[src/rtl/bus_fifo_pkg.sv]
// bus_fifo_pkg: shared widths and constants for the bus FIFO bank.
package bus_fifo_pkg;
  localparam int ID_W = 8;
  localparam logic [ID_W-1:0] BROADCAST = {ID_W{1'b1}};
  function automatic int CNT_W(input int depth);
    return $clog2(depth) + 1;
  endfunction
endpackage

[src/rtl/bus_fifo_bank_fifo_fwft.sv]
// fifo_fwft: first-word fall-through circular FIFO with occupancy count and sticky overflow.
module fifo_fwft
  import bus_fifo_pkg::*;
#(
  parameter int width = 16,
  parameter int depth = 8
) (
  input  logic                      clk,
  input  logic                      reset,
  input  logic                      wr,
  input  logic [width-1:0]          din,
  input  logic                      rd,
  output logic [width-1:0]          dout,
  output logic                      not_empty,
  output logic [CNT_W(depth)-1:0]   cnt,
  output logic                      ovf
);
  localparam int AW = $clog2(depth);
  localparam int CW = CNT_W(depth);
  typedef struct packed {
    logic [AW-1:0] rptr;
    logic [AW-1:0] wptr;
    logic [CW-1:0] cnt;
    logic          ovf;
  } fifo_state_t;
  fifo_state_t s_q, s_d;
  logic [width-1:0] mem_q [depth];
  logic full, do_rd, do_wr;
  // A read on a full FIFO frees the slot the same-cycle write needs.
  always_comb begin
    full     = s_q.cnt == CW'(depth);
    do_rd    = rd && not_empty;
    do_wr    = wr && (!full || do_rd);
    s_d.rptr = s_q.rptr + AW'(do_rd);
    s_d.wptr = s_q.wptr + AW'(do_wr);
    s_d.cnt  = s_q.cnt + CW'(do_wr) - CW'(do_rd);
    s_d.ovf  = s_q.ovf || (wr && !do_wr);
  end
  always_ff @(posedge clk) begin
    if (!reset) s_q <= '0;
    else s_q <= s_d;
  end
  always_ff @(posedge clk) begin
    if (reset && do_wr) mem_q[s_q.wptr] <= din;
  end
  assign not_empty = s_q.cnt != '0;
  assign dout      = not_empty ? mem_q[s_q.rptr] : '0;
  assign cnt       = s_q.cnt;
  assign ovf       = s_q.ovf;
endmodule

[src/rtl/bus_fifo_bank.sv]
// bus_fifo_bank: per-device TX/RX FWFT FIFO pairs between host drivers and the bus.
// Optional destination filtering on pushes when BUS_FIFO_ADDR_FILTER_EN is defined.
module bus_fifo_bank
  import bus_fifo_pkg::*;
#(
  parameter int              bits      = 1,
  parameter int              drvrs     = 4,
  parameter int              pckg_sz   = 16,
  parameter int              depth     = 8,
  parameter logic [ID_W-1:0] broadcast = BROADCAST
) (
  input  logic                                             clk,
  input  logic                                             reset,
  input  logic [bits-1:0][drvrs-1:0]                       wr_en,
  input  logic [bits-1:0][drvrs-1:0][pckg_sz-1:0]          wr_data,
  input  logic [bits-1:0][drvrs-1:0]                       rd_en,
  output logic [bits-1:0][drvrs-1:0][pckg_sz-1:0]          rd_data,
  output logic [bits-1:0][drvrs-1:0]                       rd_valid,
  output logic [bits-1:0][drvrs-1:0]                       pndng,
  output logic [bits-1:0][drvrs-1:0][pckg_sz-1:0]          D_pop,
  input  logic [bits-1:0][drvrs-1:0]                       pop,
  input  logic [bits-1:0][drvrs-1:0]                       push,
  input  logic [bits-1:0][drvrs-1:0][pckg_sz-1:0]          D_push,
  output logic [bits-1:0][drvrs-1:0][CNT_W(depth)-1:0]     tx_cnt,
  output logic [bits-1:0][drvrs-1:0][CNT_W(depth)-1:0]     rx_cnt,
  output logic [bits-1:0][drvrs-1:0]                       tx_ovf,
  output logic [bits-1:0][drvrs-1:0]                       rx_ovf
`ifdef BUS_FIFO_ADDR_FILTER_EN
  ,
  output logic [bits-1:0][drvrs-1:0]                       misroute
`endif
);
  for (genvar b = 0; b < bits; b++) begin : g_bus
    for (genvar d = 0; d < drvrs; d++) begin : g_dev
      logic push_ok;
`ifdef BUS_FIFO_ADDR_FILTER_EN
      logic hit, mis_q;
      assign hit     = D_push[b][d][pckg_sz-1 -: ID_W] inside {ID_W'(d), broadcast};
      assign push_ok = push[b][d] && hit;
      always_ff @(posedge clk) begin
        if (!reset) mis_q <= 1'b0;
        else if (push[b][d] && !hit) mis_q <= 1'b1;
      end
      assign misroute[b][d] = mis_q;
`else
      assign push_ok = push[b][d];
`endif
      fifo_fwft #(.width(pckg_sz), .depth(depth)) u_tx (
        .clk, .reset, .wr(wr_en[b][d]), .din(wr_data[b][d]), .rd(pop[b][d]),
        .dout(D_pop[b][d]), .not_empty(pndng[b][d]), .cnt(tx_cnt[b][d]), .ovf(tx_ovf[b][d])
      );
      fifo_fwft #(.width(pckg_sz), .depth(depth)) u_rx (
        .clk, .reset, .wr(push_ok), .din(D_push[b][d]), .rd(rd_en[b][d]),
        .dout(rd_data[b][d]), .not_empty(rd_valid[b][d]), .cnt(rx_cnt[b][d]), .ovf(rx_ovf[b][d])
      );
    end
  end
endmodule

[config.mk]
export PLATFORM = ihp-sg13g2
export DESIGN_NAME = bus_fifo_bank
export DESIGN_NICKNAME = d
export VERILOG_FILES = /design/src/rtl/bus_fifo_pkg.sv /design/src/rtl/bus_fifo_bank_fifo_fwft.sv /design/src/rtl/bus_fifo_bank.sv
export SDC_FILE = /design/constraint.sdc
export NUM_CORES = 1
export LEC_CHECK = 0
export BUFFER_PORTS_ARGS = -buffer_cell sg13g2_buf_2
export CAP_MARGIN = 5
export CORE_UTILIZATION = 55
export CTS_CLUSTER_SIZE = 4
export DETAILED_ROUTE_END_ITERATION = 6
export HOLD_SLACK_MARGIN = 0.1
export MAX_ROUTING_LAYER = Metal4
export PLACE_DENSITY = 0.76
export RECOVER_POWER = 50
export SLEW_MARGIN = 20
export SYNTH_ARGS = -nofsm -noshare
export SYNTH_HDL_FRONTEND = slang
export SYNTH_SLANG_ARGS = --single-unit
[constraint.sdc]
create_clock -name clk -period 2.8 [get_ports clk]
set_input_delay 0.28 -clock clk [delete_from_list [all_inputs] [get_ports clk]]
set_output_delay 0.28 -clock clk [all_outputs]
set_load 0.01 [all_outputs]
Word level (Yosys, flattened, before mapping)
Memories as Yosys holds them, arrays and structs flattened. A register that Yosys moved wholly into a read port is not among the register bits.
Index checks and enable logic that the tools add are counted.
Widths: inputs -> output; s select.
{"block": "op_classes", "eq_ne": 8, "addsub": 32, "mux": 32, "reduce_logical": 72}
{"cell": "$mux 16", "count": 8}
{"cell": "$add 3x1->3", "count": 16}
{"cell": "$add 4x1->4", "count": 8}
{"cell": "$eq 4x4->1 const B", "count": 8}
{"cell": "$logic_and 1x1->1", "count": 32}
{"cell": "$reduce_bool 4->1", "count": 8}
{"cell": "$sub 4x1->4", "count": 8}
{"cell": "$mux 3", "count": 8}
{"cell": "$logic_not 1->1", "count": 16}
{"cell": "$logic_or 1x1->1", "count": 16}
{"cell": "$mux 1", "count": 16}
{"block": "totals", "input_bits": 146, "wordCells": 184, "mem_bits_rw": 1024, "out_inout_bits": 176, "mem_count": 8, "ff_bits": 88}
{"name": "g_bus[0].g_dev[0].u_rx.mem_q", "words": 8, "word_bits": 16, "read_ports": 1, "rd_clocked_by_memory_dff": 1, "write_ports": 1, "line": "bus_fifo_bank_fifo_fwft.sv:27", "source": "logic [width-1:0] mem_q [depth];"}
{"name": "g_bus[0].g_dev[0].u_tx.mem_q", "words": 8, "word_bits": 16, "read_ports": 1, "rd_clocked_by_memory_dff": 1, "write_ports": 1, "line": "bus_fifo_bank_fifo_fwft.sv:27"}
{"name": "g_bus[0].g_dev[1].u_rx.mem_q", "words": 8, "word_bits": 16, "read_ports": 1, "rd_clocked_by_memory_dff": 1, "write_ports": 1, "line": "bus_fifo_bank_fifo_fwft.sv:27"}
{"name": "g_bus[0].g_dev[1].u_tx.mem_q", "words": 8, "word_bits": 16, "read_ports": 1, "rd_clocked_by_memory_dff": 1, "write_ports": 1, "line": "bus_fifo_bank_fifo_fwft.sv:27"}
{"name": "g_bus[0].g_dev[2].u_rx.mem_q", "words": 8, "word_bits": 16, "read_ports": 1, "rd_clocked_by_memory_dff": 1, "write_ports": 1, "line": "bus_fifo_bank_fifo_fwft.sv:27"}
{"name": "g_bus[0].g_dev[2].u_tx.mem_q", "words": 8, "word_bits": 16, "read_ports": 1, "rd_clocked_by_memory_dff": 1, "write_ports": 1, "line": "bus_fifo_bank_fifo_fwft.sv:27"}
{"name": "+2 memories"}

Logic depth before layout (Yosys ltp)
Gate-level depths: netlist (run 1).
{"block": "logic_depth", "word_depth": 7, "mapped_depth": 9, "ltp_nobuf": 4}

Modules after synthesis
From an unflattened synthesis (run 1), not the netlist that was laid out.
{"block": "hier_totals", "cells_unflattened": 3664, "hier_area_um2": 96985.4}
{"module": "fifo_fwft", "seq_area_each_um2": 6809.4, "n_inst": 8, "area_per_inst_um2": 12123.2, "cells_each": 458}

Worst setup path before layout (run 1)
OpenSTA, ideal clock, no wires.
{"block": "synth_path", "path_kind": "flip-flop to flip-flop", "from": "register g_bus[0].g_dev[0].u_rx.s_q (netlist bit g_bus[0].g_dev[0].u_rx.cnt[0])", "to": "memory g_bus[0].g_dev[0].u_rx.mem_q[0][10]", "arrival_ns": 1.109, "path_buffers": 5, "setup_time_ns": 0.122, "period_less_slack_ns": 1.231, "required_time_ns": 2.678, "setup_slack_ns": 1.569, "path_stages_with_launch": 10, "cell_sequence": "dfrbpq_1 buf_16 nand2b_2 or4_1 buf_8 buf_16 and4_2 buf_16 buf_16 mux2_1"}
{"block": "synth_between", "elab_chain_len": 7, "elab_cells_between_ends": 9, "cone_classes": "1 x eq/ne; 2 x mux; 6 x reduce/logical"}
{"element": "from (decl)", "line": "bus_fifo_bank_fifo_fwft.sv:26", "source": "fifo_state_t s_q, s_d;"}
{"element": "from (signal assigned)", "line": "bus_fifo_bank_fifo_fwft.sv:40", "source": "if (!reset) s_q <= '0;"}
{"element": "from (signal assigned)", "line": "bus_fifo_bank_fifo_fwft.sv:41", "source": "else s_q <= s_d;"}
{"element": "$eq 4x4->1 or $reduce_bool 4->1 (tied branches)", "line": "bus_fifo_bank_fifo_fwft.sv:31, bus_fifo_bank_fifo_fwft.sv:46"}
{"element": "$logic_not 1->1 or $logic_and 1x1->1 (tied branches)", "line": "bus_fifo_bank_fifo_fwft.sv:33, bus_fifo_bank_fifo_fwft.sv:32"}
{"element": "$logic_or 1x1->1 *", "line": "bus_fifo_bank_fifo_fwft.sv:33", "source": "do_wr = wr && (!full || do_rd);"}
{"element": "$logic_and 1x1->1 *", "line": "bus_fifo_bank_fifo_fwft.sv:33"}
{"element": "$logic_and 1x1->1 *", "line": "bus_fifo_bank_fifo_fwft.sv:44", "source": "if (reset && do_wr) mem_q[s_q.wptr] <= din;"}
{"element": "$mux 1 *", "line": "bus_fifo_bank_fifo_fwft.sv:44"}
{"element": "$mux 1 (not written as such) *", "line": "bus_fifo_bank_fifo_fwft.sv:44"}
{"element": "to (decl)", "line": "bus_fifo_bank_fifo_fwft.sv:27"}
Mark *: on every way between the ends. The rest lies on a longest branch, timed or not.

Final worst setup path (run 1)
{"block": "layout_path", "from": "input port reset", "to": "memory g_bus[0].g_dev[3].u_tx.mem_q[0][3]"}
{"block": "layout_between", "elab_chain_len": 3}
{"element": "from (decl)", "line": "bus_fifo_bank.sv:13", "source": "input logic reset,"}
{"element": "$logic_and 1x1->1", "line": "bus_fifo_bank_fifo_fwft.sv:44"}
{"element": "$mux 1", "line": "bus_fifo_bank_fifo_fwft.sv:44"}
{"element": "$mux 1 (not written as such)", "line": "bus_fifo_bank_fifo_fwft.sv:44"}
{"element": "to (decl)", "line": "bus_fifo_bank_fifo_fwft.sv:27"}
No other way between the ends.

==> impl_summary.log, run 1 <==
INFO  metric status = finished with violations
INFO  metric failed_checks = max-fanout violations
INFO  metric reg2reg_slack = 0.66 ns
INFO  metric grt_overflow = 0
INFO  metric synth.largest_area_cell = dfrbpq_1
INFO  metric critPathLaunch = reset
INFO  metric routed-wl-metal4 = 3480 um
INFO  metric critPathRequiredTime = 3.10 ns
INFO  metric fin_nets = 5581
INFO  metric setup_viol_count_final = 0
INFO  metric placeableCoreArea = 0.177 sq mm
INFO  metric all_layer_gr_usage = 0.149
INFO  metric place.detailed.hpwl = 123000 um
INFO  metric wl_per_cell = 32.4 um
INFO  metric ys.flop_type = dfrbpq_1
INFO  metric nWellTaps = 0
INFO  metric maxCapViolCount = 0
INFO  metric die_outline_area = 0.209 sq mm
INFO  metric timing.slew.headroom = 0.551
INFO  metric clock_skew = 0.00929 ns
INFO  metric crit_type = primary input to register
INFO  metric routed-wl-metal3 = 76200 um
INFO  metric p_per_area = 454 mW/mm^2
INFO  metric first_pass_iters = 5
INFO  metric finalHoldViolCount = 0
INFO  metric gp_routability_congestion = 0.636
INFO  metric postRouteAntennaNets = 0
INFO  metric start_util = 0.554
INFO  metric total_leakage_power = 4530 nW
INFO  metric place.port_buffers = 321
INFO  metric ys_seq_area_frac = 0.556
INFO  metric tritoncts.num_buffers = 359
INFO  metric dieHeight = 457 um
INFO  metric setup.worst_path.start_class = primary input
INFO  metric yosys_register_bits = 1112
INFO  metric yosysMostFrequentCell = dfrbpq_1
INFO  metric grt_max_degree = 17
INFO  metric remaining_drc_errors = 0
INFO  metric fraction_of_final_layout_cells_sized_beyond_drive_strength_1 = 0.130
INFO  metric crit_fanout = 8
INFO  metric worstSetupEndpointType = register
INFO  metric global_route_wire_length_before_repair = 270000 um
INFO  metric ys.warnings.count = 1
INFO  metric cp-endpoint = g_bus[0].g_dev[3].u_tx.mem_q[0][3]
INFO  metric drv_fanout = 1
INFO  metric tightest_slew = 1.13 ns
INFO  metric cts_setup_buffers = 0
INFO  metric fin_crit_sh = 0.840
INFO  metric synthDominantCellAreaShare = 0.556
INFO  metric hold_ws = 0.204 ns
INFO  metric cts_tree = built
INFO  metric finalWorstPathRequiredPeriod = 2.35 ns
INFO  metric regToRegStartpoint = g_bus[0].g_dev[1].u_tx.cnt[0]
INFO  metric clock.fmax = 425 MHz
INFO  metric clk_root_buffer_cell = buf_16
INFO  metric arrival = 2.65 ns
INFO  metric hp-class = primary input to register
INFO  metric layout-area-overhead-vs-synth = 26.5%
INFO  metric post_cts.resized_instances = 0
INFO  metric finalMaxSlewViolations = 0
INFO  metric detail_route.iter0.violations = 1485
INFO  metric rsz0062_at_grt = no
INFO  metric syn-instance-count = 3736
INFO  metric clk_path_buf_depth = 4
INFO  metric timing.reg2reg.worst_path_depth = 5
INFO  metric irDropWorstVdd = 13.5 mV
INFO  metric synthTopCellsByCount = 1112 x dfrbpq_1, 1029 x mux2_1, 256 x mux4_1
INFO  metric cts_htree_levels = 6
INFO  metric clock_sinks = 1112
INFO  metric worstReg2RegEnd = g_bus[0].g_dev[1].u_tx.mem_q[3][11]
INFO  metric post_synth_num_cell_types = 42
INFO  metric antenna-diode-count = 0
INFO  metric num-fill-cells = 6728
INFO  metric finalWirelength = 177000 um
INFO  metric post-place-ws = 0.678 ns
INFO  metric avgViaCountPerCell = 5.98
INFO  metric antenna_found_initial = 0
INFO  metric routedLengthmetal2 = 97500 um
INFO  metric tns = 0 ns
INFO  metric clk_transition_reported_paths = 0.02 ns
INFO  metric floorplan.die.width = 457 um
INFO  metric num_vias = 32700
INFO  metric post_synth.cell_area_avg = 26.2 sq um
INFO  metric worst_skew_pair.late_latency = 0.43 ns
INFO  metric ys_top_cells_by_area = dfrbpq_1 56%, mux2_1 19%, mux4_1 10%, buf_8 3.2%, buf_1 1.6%
INFO  metric number_of_global_route_vias_before_repair = 36000
INFO  metric final.setup.worst_slack = 0.448 ns
INFO  metric syn-cell-area = 0.0980 sq mm
INFO  metric num_rows = 111
INFO  metric io_count = 322
==> registers in the layout, summed over array words and instances, names as in the netlist <==
name                    cells
g_bus.g_dev.u_tx.s_q       24
g_bus.g_dev.u_rx.cnt       16
g_bus.g_dev.u_tx.ovf        4
g_bus.g_dev.u_rx.s_q       24
g_bus.g_dev.u_rx.mem_q    512
g_bus.g_dev.u_tx.mem_q    512
g_bus.g_dev.u_tx.cnt       16
g_bus.g_dev.u_rx.ovf        4
==> power breakdown <==
group | switching (mW) | total, mW | internal (mW)
registers | 0.752 | 24.9 | 24.2
logic | 1.50 | 3.64 | 2.14
clock network | 7.03 | 27.8 | 20.7
total | 9.28 | 56.3 | 47.0
==> cells by family after synthesis <==
group	synth area share
muxes	0.290
AOI/OAI and AO/OA	0.0238
other	0.0000741
DFF	0.556
and+or+nand+nor	0.0396
buffers and inverters	0.0857
xor gates and xnor gates	0.00489
==> worst min-delay path by stage <==
| stage | start | to | slack, ns | cells past startpoint |
|---|---|---|---|---|
| 3_3_place_gp | g_bus[0].g_dev[0].u_rx.ovf | g_bus[0].g_dev[0].u_rx.ovf | 0.27 | 2 |
| 6_report | wr_en[2] | g_bus[0].g_dev[2].u_tx.ovf | 0.20 | 4 |
| 5_1_grt | wr_en[2] | g_bus[0].g_dev[2].u_tx.cnt[0] | 0.13 | 4 |
| 2_1_floorplan | g_bus[0].g_dev[0].u_rx.ovf | g_bus[0].g_dev[0].u_rx.ovf | 0.26 | 2 |
| 4_1_cts | wr_en[2] | g_bus[0].g_dev[2].u_tx.s_q[6] | 0.10 | 4 |
| 3_5_place_dp | g_bus[0].g_dev[0].u_rx.ovf | g_bus[0].g_dev[0].u_rx.ovf | 0.28 | 2 |
==> routing by layer <==
metal,track usage,up-vias,part of all wire
Metal3,0.168,498,0.43
Metal2,0.270,15300,0.55
Metal1,-,16900,-
Metal4,0.00202,0,0.020
Metal5,-,-,0
==> what timing repair did <==
action	in CTS	in global routing
setup endpoints to repair	0	0
hold endpoints to repair	1052	0
hold buffers	141	0
==> cell type report <==
| cell class | count | area (sq um) | share of cell area |
|---|---|---|---|
| clock buffer | 401 | 18200 | 0.147 |
| inverter | 151 | 822 | 0.00663 |
| multi-input combinational | 1932 | 35100 | 0.283 |
| sequential | 1112 | 54500 | 0.439 |
| tie | 1112 | 8070 | 0.0651 |
| timing repair buffer | 767 | 7400 | 0.0596 |
==> cells in the final DEF, fill, tap and decap left out, types with 22 or more instances in the layout <==
cell,instances
buf_2,282
mux2_1,1029
tiehi,1112
nand2_1,42
buf_1,340
inv_1,151
nor2b_1,22
mux4_1,256
a22oi_1,128
nand4_1,60
a21oi_1,33
dfrbpq_1,1112
o21ai_1,39
and2_1,32
nand3_1,50
nor2_1,62
buf_16,401
dlygate4sd3_1,141
xor2_1,32
==> per-stage QoR <==
step                      std cells  power [mW]   util  cell area, sq um
after floorplan                4847        27.6      -            106000
after global placement         4933        28.3  0.586            104000
after detailed placement       4933        28.5  0.586            104000
after CTS                      5475        56.4  0.702            124000
after global routing           5475        57.6  0.701            124000
final                          5475        56.3  0.701            124000
==> critical path, cell delays in order <==
cell and delay [ns]:
dlygate4sd3_1 0.37, buf_1 0.24, inv_1 0.22, buf_1 0.23, nor2_1 0.23, nand4_1 0.62, buf_2 0.28, mux2_1 0.16
Note: power is estimated with default switching activity, not from simulation.
==> run 2, diff against run 1 <==
clock period = 2.45 ns   (was 2.8 ns; I/O delays follow)
==> run 2 against run 1 <==
  * The flow still finishes with violations (max-fanout violations)
  * Largest power group unchanged
  * Sequential power up 14%
  * Critical path type unchanged
  * Clock skew up 0.0029 ns
  * Via count down 0.56%
  * Wire length up 0.16%
  * Count of clock-buffer cells in the layout unchanged
  * Flip-flop and latch count unchanged
==> impl_summary.log, run 2 (synthesis gave the netlist of run 1 again) <==
INFO  metric global_route_wire_length_before_repair = 271000 um
INFO  metric p_per_area = 519 mW/mm^2
INFO  metric most-common-layout-cells = 1112 x dfrbpq_1, 1112 x tiehi, 1029 x mux2_1
INFO  metric fin_crit_sh = 0.929
INFO  metric io_count = 322
INFO  metric crit_fanout = 8
INFO  metric grt_overflow = 0
INFO  metric postRouteAntennaNets = 0
INFO  metric all_layer_gr_usage = 0.149
INFO  metric antenna_found_initial = 1
INFO  metric final-instance-count-excl-fill = 5481
INFO  metric remaining_drc_errors = 0
INFO  metric finalMaxSlewViolations = 0
INFO  metric crit_type = primary input to register
INFO  metric dp.cells = 4937
INFO  metric irDropWorstVdd = 8.30 mV
INFO  metric clock.fmax = 439 MHz
INFO  metric regToRegStartpoint = g_bus[0].g_dev[0].u_rx.cnt[0]
INFO  metric hp-class = primary input to register
INFO  metric layout-area-overhead-vs-synth = 26.6%
INFO  metric first_pass_iters = 5
INFO  metric num_rows = 111
INFO  metric num_vias = 32500
INFO  metric start_util = 0.554
INFO  metric tritoncts.num_buffers = 359
INFO  metric clock_skew = 0.0122 ns
INFO  metric rsz0062_at_grt = no
INFO  metric fraction_of_final_layout_cells_sized_beyond_drive_strength_1 = 0.133
INFO  metric cts_tree = built
INFO  metric tightest_slew = 0.741 ns
INFO  metric wl_per_cell = 32.4 um
INFO  metric crit_path_cell_trace = dlygate4sd3_1 -> buf_1 -> inv_1 -> nor2_2 -> nand4_1 -> buf_2 -> mux2_1
INFO  metric grt_max_degree = 17
INFO  metric clk_root_buffer_cell = buf_16
INFO  metric routed-wl-metal4 = 2920 um
INFO  metric placeableCoreArea = 0.177 sq mm
INFO  metric setup_viol_count_final = 0
INFO  metric timing.critical_path.slowest_stage_cell = nand4_1
INFO  metric worstSetupEndpointType = register
INFO  metric drv_fanout = 1
INFO  metric cts_htree_levels = 6
INFO  metric gp_routability_congestion = 0.635
INFO  metric cts_setup_buffers = 0
INFO  metric maxCapViolCount = 0
INFO  metric critPathRequiredTime = 2.75 ns
INFO  metric avgViaCountPerCell = 5.94
INFO  metric clock_sinks = 1112
INFO  metric leading_registers_by_flop_count = g_bus.g_dev.u_rx.mem_q (512), g_bus.g_dev.u_tx.mem_q (512)
INFO  metric detail_route.iter0.violations = 1406
INFO  metric nWellTaps = 0
INFO  metric timing.slew.headroom = 0.704
INFO  metric min_from = pop[2]
INFO  metric worst_skew_pair.late_latency = 0.43 ns
INFO  metric critPathLaunch = reset
INFO  metric number_of_global_route_vias_before_repair = 35600
INFO  metric finalHoldViolCount = 0
INFO  metric dieHeight = 457 um
INFO  metric clk_path_buf_depth = 4
INFO  metric die_outline_area = 0.209 sq mm
INFO  metric tns = 0 ns
INFO  metric clk_transition_reported_paths = 0.02 ns
INFO  metric setup.worst_path.start_class = primary input
INFO  metric finalCoreUtilization = 0.702
INFO  metric arrival = 2.58 ns
INFO  metric total_leakage_power = 4510 nW
INFO  metric fin_nets = 5586
INFO  metric finalWirelength = 178000 um
INFO  metric timing.critical_path.slowest_cell_delay = 0.66 ns
INFO  metric failed_checks = max-fanout violations
INFO  metric routed-wl-metal3 = 77500 um
INFO  metric place.detailed.hpwl = 124000 um
INFO  metric floorplan.die.width = 457 um
INFO  metric place.port_buffers = 321
INFO  metric finalWorstPathRequiredPeriod = 2.28 ns
INFO  metric routedLengthmetal2 = 97100 um
INFO  metric status = finished with violations
run 2: area by class of cell:
cell class / count / area [sq um]
antenna: 1 / 5.44
fill: 6793 / 52700
clock buffer: 401 / 18200
timing repair buffer: 772 / 7480
tie: 1112 / 8070
sequential: 1112 / 54500
multi-input combinational: 1932 / 35100
inverter: 151 / 822
run 2: metal layers:
metal,track usage,vias up,share of wire
Metal5,-,-,0
Metal4,0.00137,0,0.016
Metal3,0.171,469,0.44
Metal2,0.268,15200,0.55
Metal1,-,16900,-
run 2: timing repair:
| item | in CTS | in global routing |
|---|---|---|
| gates resized for setup | 0 | 1 |
| hold endpoints to repair | 1063 | 0 |
| hold buffers | 142 | 0 |
| setup endpoints to repair | 0 | 6 |
run 2: through the flow:
step | power [mW] | setup WS [ns] | area [sq um] | hold slack [ns]
3_3_place_gp | 32.4 | 0.539 | 104000 | 0.272
6_report | 64.4 | 0.173 | 124000 | 0.248
2_1_floorplan | 31.5 | 1.22 | 106000 | 0.260
4_1_cts | 64.4 | 0.0847 | 124000 | 0.137
3_5_place_dp | 32.6 | 0.486 | 104000 | 0.280
5_1_grt | 65.9 | 0.00766 | 124000 | 0.160
run 2: path summary, 6_finish.rpt:
kind / end / slack [ns] / cells after the start
worst max-delay path: g_bus[0].g_dev[0].u_rx.mem_q[4][1] / 0.17 / 7
worst min-delay path: g_bus[0].g_dev[2].u_tx.cnt[2] / 0.25 / 4
worst max register to register: g_bus[0].g_dev[0].u_rx.mem_q[4][1] / 0.50 / 6
worst min register to register: g_bus[0].g_dev[3].u_rx.ovf / 0.28 / 2
run 2: report_power, final:
part | switching (mW) | total [mW] | internal [mW]
sequential | 0.854 | 28.5 | 27.6
clock | 8.01 | 31.7 | 23.7
combinational | 1.74 | 4.18 | 2.45
run 2: worst max-delay path, delay by kind of cell:
| family | cells | cell delay [ns] |
|---|---|---|
| buffers and inverters | 4 | 1.27 |
| and+or+nand+nor | 2 | 0.89 |
| muxes | 1 | 0.15 |
==> run 3, diff against run 2 <==
BUFFER_PORTS_ARGS = -buffer_cell sg13g2_buf_1   (was -buffer_cell sg13g2_buf_2)
==> run 3 against run 2 <==
  * The flow still finishes with violations (max-fanout violations)
  * Clock power about the same
  * Global-route usage shrank 0.097 points
  * Via count decreased by 0.21%
  * Non-clock buffer count grew 4
  * Total power shrank 0.24%
  * Die area unchanged
  * Design area shrank 0.41%
  * Clock skew down 0.0013 ns
  * Hold slack lost 0.046 ns
  * Cell count is essentially flat
  * Critical path type unchanged
  * Highest routed layer unchanged
==> impl_summary.log, run 3 (synthesis gave the netlist of run 1 again) <==
INFO  metric status = finished with violations
INFO  metric failed_checks = max-fanout violations
INFO  metric number_of_global_route_vias_before_repair = 35600
INFO  metric timing.slew.headroom = 0.607
INFO  metric num-fill-cells = 6765
INFO  metric hp-class = primary input to register
INFO  metric leading_registers_by_flop_count = g_bus.g_dev.u_rx.mem_q (512), g_bus.g_dev.u_tx.mem_q (512)
INFO  metric routed-wl-metal3 = 76800 um
INFO  metric cts_tree = built
INFO  metric cts_htree_levels = 6
INFO  metric clock_sinks = 1112
INFO  metric rsz0062_at_grt = no
INFO  metric p_sw_frac = 0.164
INFO  metric remaining_drc_errors = 0
INFO  metric tritoncts.num_buffers = 359
INFO  metric internal_power = 53.7 mW
INFO  metric place.port_buffers = 321
INFO  metric finalWorstPathRequiredPeriod = 2.26 ns
INFO  metric setup.worst_path.start_class = primary input
INFO  metric clock_skew = 0.0109 ns
INFO  metric worst_skew_pair.late_latency = 0.42 ns
INFO  metric floorplan.die.width = 457 um
INFO  metric final.setup.worst_slack = 0.190 ns
INFO  metric detail_route.iter0.violations = 1396
INFO  metric tns = 0 ns
INFO  metric antenna_found_initial = 1
INFO  metric nWellTaps = 0
INFO  metric tightest_slew = 0.986 ns
INFO  metric total_leakage_power = 4540 nW
INFO  metric place.detailed.hpwl = 122000 um
INFO  metric global_route_wire_length_before_repair = 269000 um
INFO  metric arrival = 2.56 ns
INFO  metric clk_path_buf_depth = 4
INFO  metric first_pass_iters = 5
INFO  metric die_outline_area = 0.209 sq mm
INFO  metric setup_viol_count_final = 0
INFO  metric critPathRequiredTime = 2.75 ns
INFO  metric p_clk_frac = 0.493
INFO  metric irDropWorstVdd = 14.9 mV
INFO  metric grt_overflow = 0
INFO  metric postRouteAntennaNets = 0
INFO  metric post-place-ws = 0.458 ns
INFO  metric combinationalPowerShare = 0.063
INFO  metric fin_crit_sh = 0.923
INFO  metric maxCapViolCount = 0
INFO  metric gp_routability_congestion = 0.644
INFO  metric fraction_of_final_layout_cells_sized_beyond_drive_strength_1 = 0.0826
INFO  metric finalHoldViolCount = 0
INFO  metric crit_type = primary input to register
INFO  metric routed-wl-metal4 = 3350 um
INFO  metric most-common-layout-cells = 1112 x dfrbpq_1, 1112 x tiehi, 1029 x mux2_1
INFO  metric crit_fanout = 8
INFO  metric finalMaxSlewViolations = 0
INFO  metric placed_area = 0.103 sq mm
INFO  metric num_vias = 32500
INFO  metric clk_transition_reported_paths = 0.02 ns
INFO  metric drv_fanout = 1
INFO  metric io_count = 322
INFO  metric final_cell_area = 0.124 sq mm
INFO  metric start_util = 0.554
INFO  metric avgViaCountPerCell = 5.92
INFO  metric num_rows = 111
INFO  metric routedLengthmetal2 = 95600 um
INFO  metric fin_nets = 5590
INFO  metric power.sequential.fraction = 0.443
INFO  metric clock.fmax = 442 MHz
INFO  metric dieHeight = 457 um
INFO  metric placeableCoreArea = 0.177 sq mm
INFO  metric p_sw = 10.5 mW
INFO  metric layout-area-overhead-vs-synth = 26.1%
INFO  metric worstSetupEndpointType = register
INFO  metric finalWirelength = 176000 um
INFO  metric clk_root_buffer_cell = buf_16
INFO  metric all_layer_gr_usage = 0.148
INFO  metric p_per_area = 520 mW/mm^2
INFO  metric grt_max_degree = 17
INFO  metric wl_per_cell = 32.1 um
## run 3: final cells by class
cell class | instances | area, sq um | area share
tie | 1112 | 8070 | 0.0653
timing repair buffer | 776 | 6990 | 0.0565
antenna | 1 | 5.44 | 0.0000440
clock buffer | 401 | 18200 | 0.147
inverter | 151 | 822 | 0.00665
sequential | 1112 | 54500 | 0.441
multi-input combinational | 1932 | 35000 | 0.284
## run 3: worst paths after layout
check	depth (start not counted)	startpoint	slack [ns]	end
worst max-delay path	7	reset	0.19	g_bus[0].g_dev[1].u_tx.mem_q[3][9]
worst min-delay path	4	rd_en[1]	0.20	g_bus[0].g_dev[1].u_rx.s_q[8]
worst max register to register	5	g_bus[0].g_dev[1].u_tx.cnt[0]	0.45	g_bus[0].g_dev[1].u_tx.mem_q[3][9]
worst min register to register	2	g_bus[0].g_dev[3].u_tx.ovf	0.28	g_bus[0].g_dev[3].u_tx.ovf
## run 3: metrics by stage
| step | hold slack, ns | cells | utilization | total power [mW] |
|---|---|---|---|---|
| after floorplan | 0.260 | 4847 | - | 31.5 |
| after global placement | 0.276 | 4943 | 0.584 | 32.3 |
| after detailed placement | 0.279 | 4943 | 0.584 | 32.4 |
| after CTS | 0.102 | 5484 | 0.699 | 64.3 |
| after global routing | 0.119 | 5485 | 0.699 | 65.7 |
| final | 0.202 | 5485 | 0.699 | 64.2 |
## run 3: repair_timing
item,CTS,global route
endpoints found under the hold margin,1045,0
hold buffers,140,0
gates resized for setup,0,2
endpoints found under the setup margin,0,9
setup buffers,0,0
## run 3: critical path, cell delays in order
cell           delay (ns)
dlygate4sd3_1        0.36
buf_1                0.10
buf_1                0.15
inv_1                0.28
nor4_1               0.85
buf_1                0.37
mux2_1               0.21
## run 3: per-layer routing
layer,global-route usage,vias up,part of all wire
Metal5,-,-,0
Metal2,0.266,15100,0.54
Metal4,0.00202,0,0.019
Metal3,0.171,487,0.44
Metal1,-,16900,-
## run 3: power by group through the flow
stage	clock network, mW	logic, mW	registers (mW)
floorplan	0	3.26	28.2
global placement	0	3.74	28.6
detailed placement	0	3.81	28.6
CTS	31.8	4.04	28.5
global route	32.7	4.42	28.6
finish	31.7	4.06	28.5
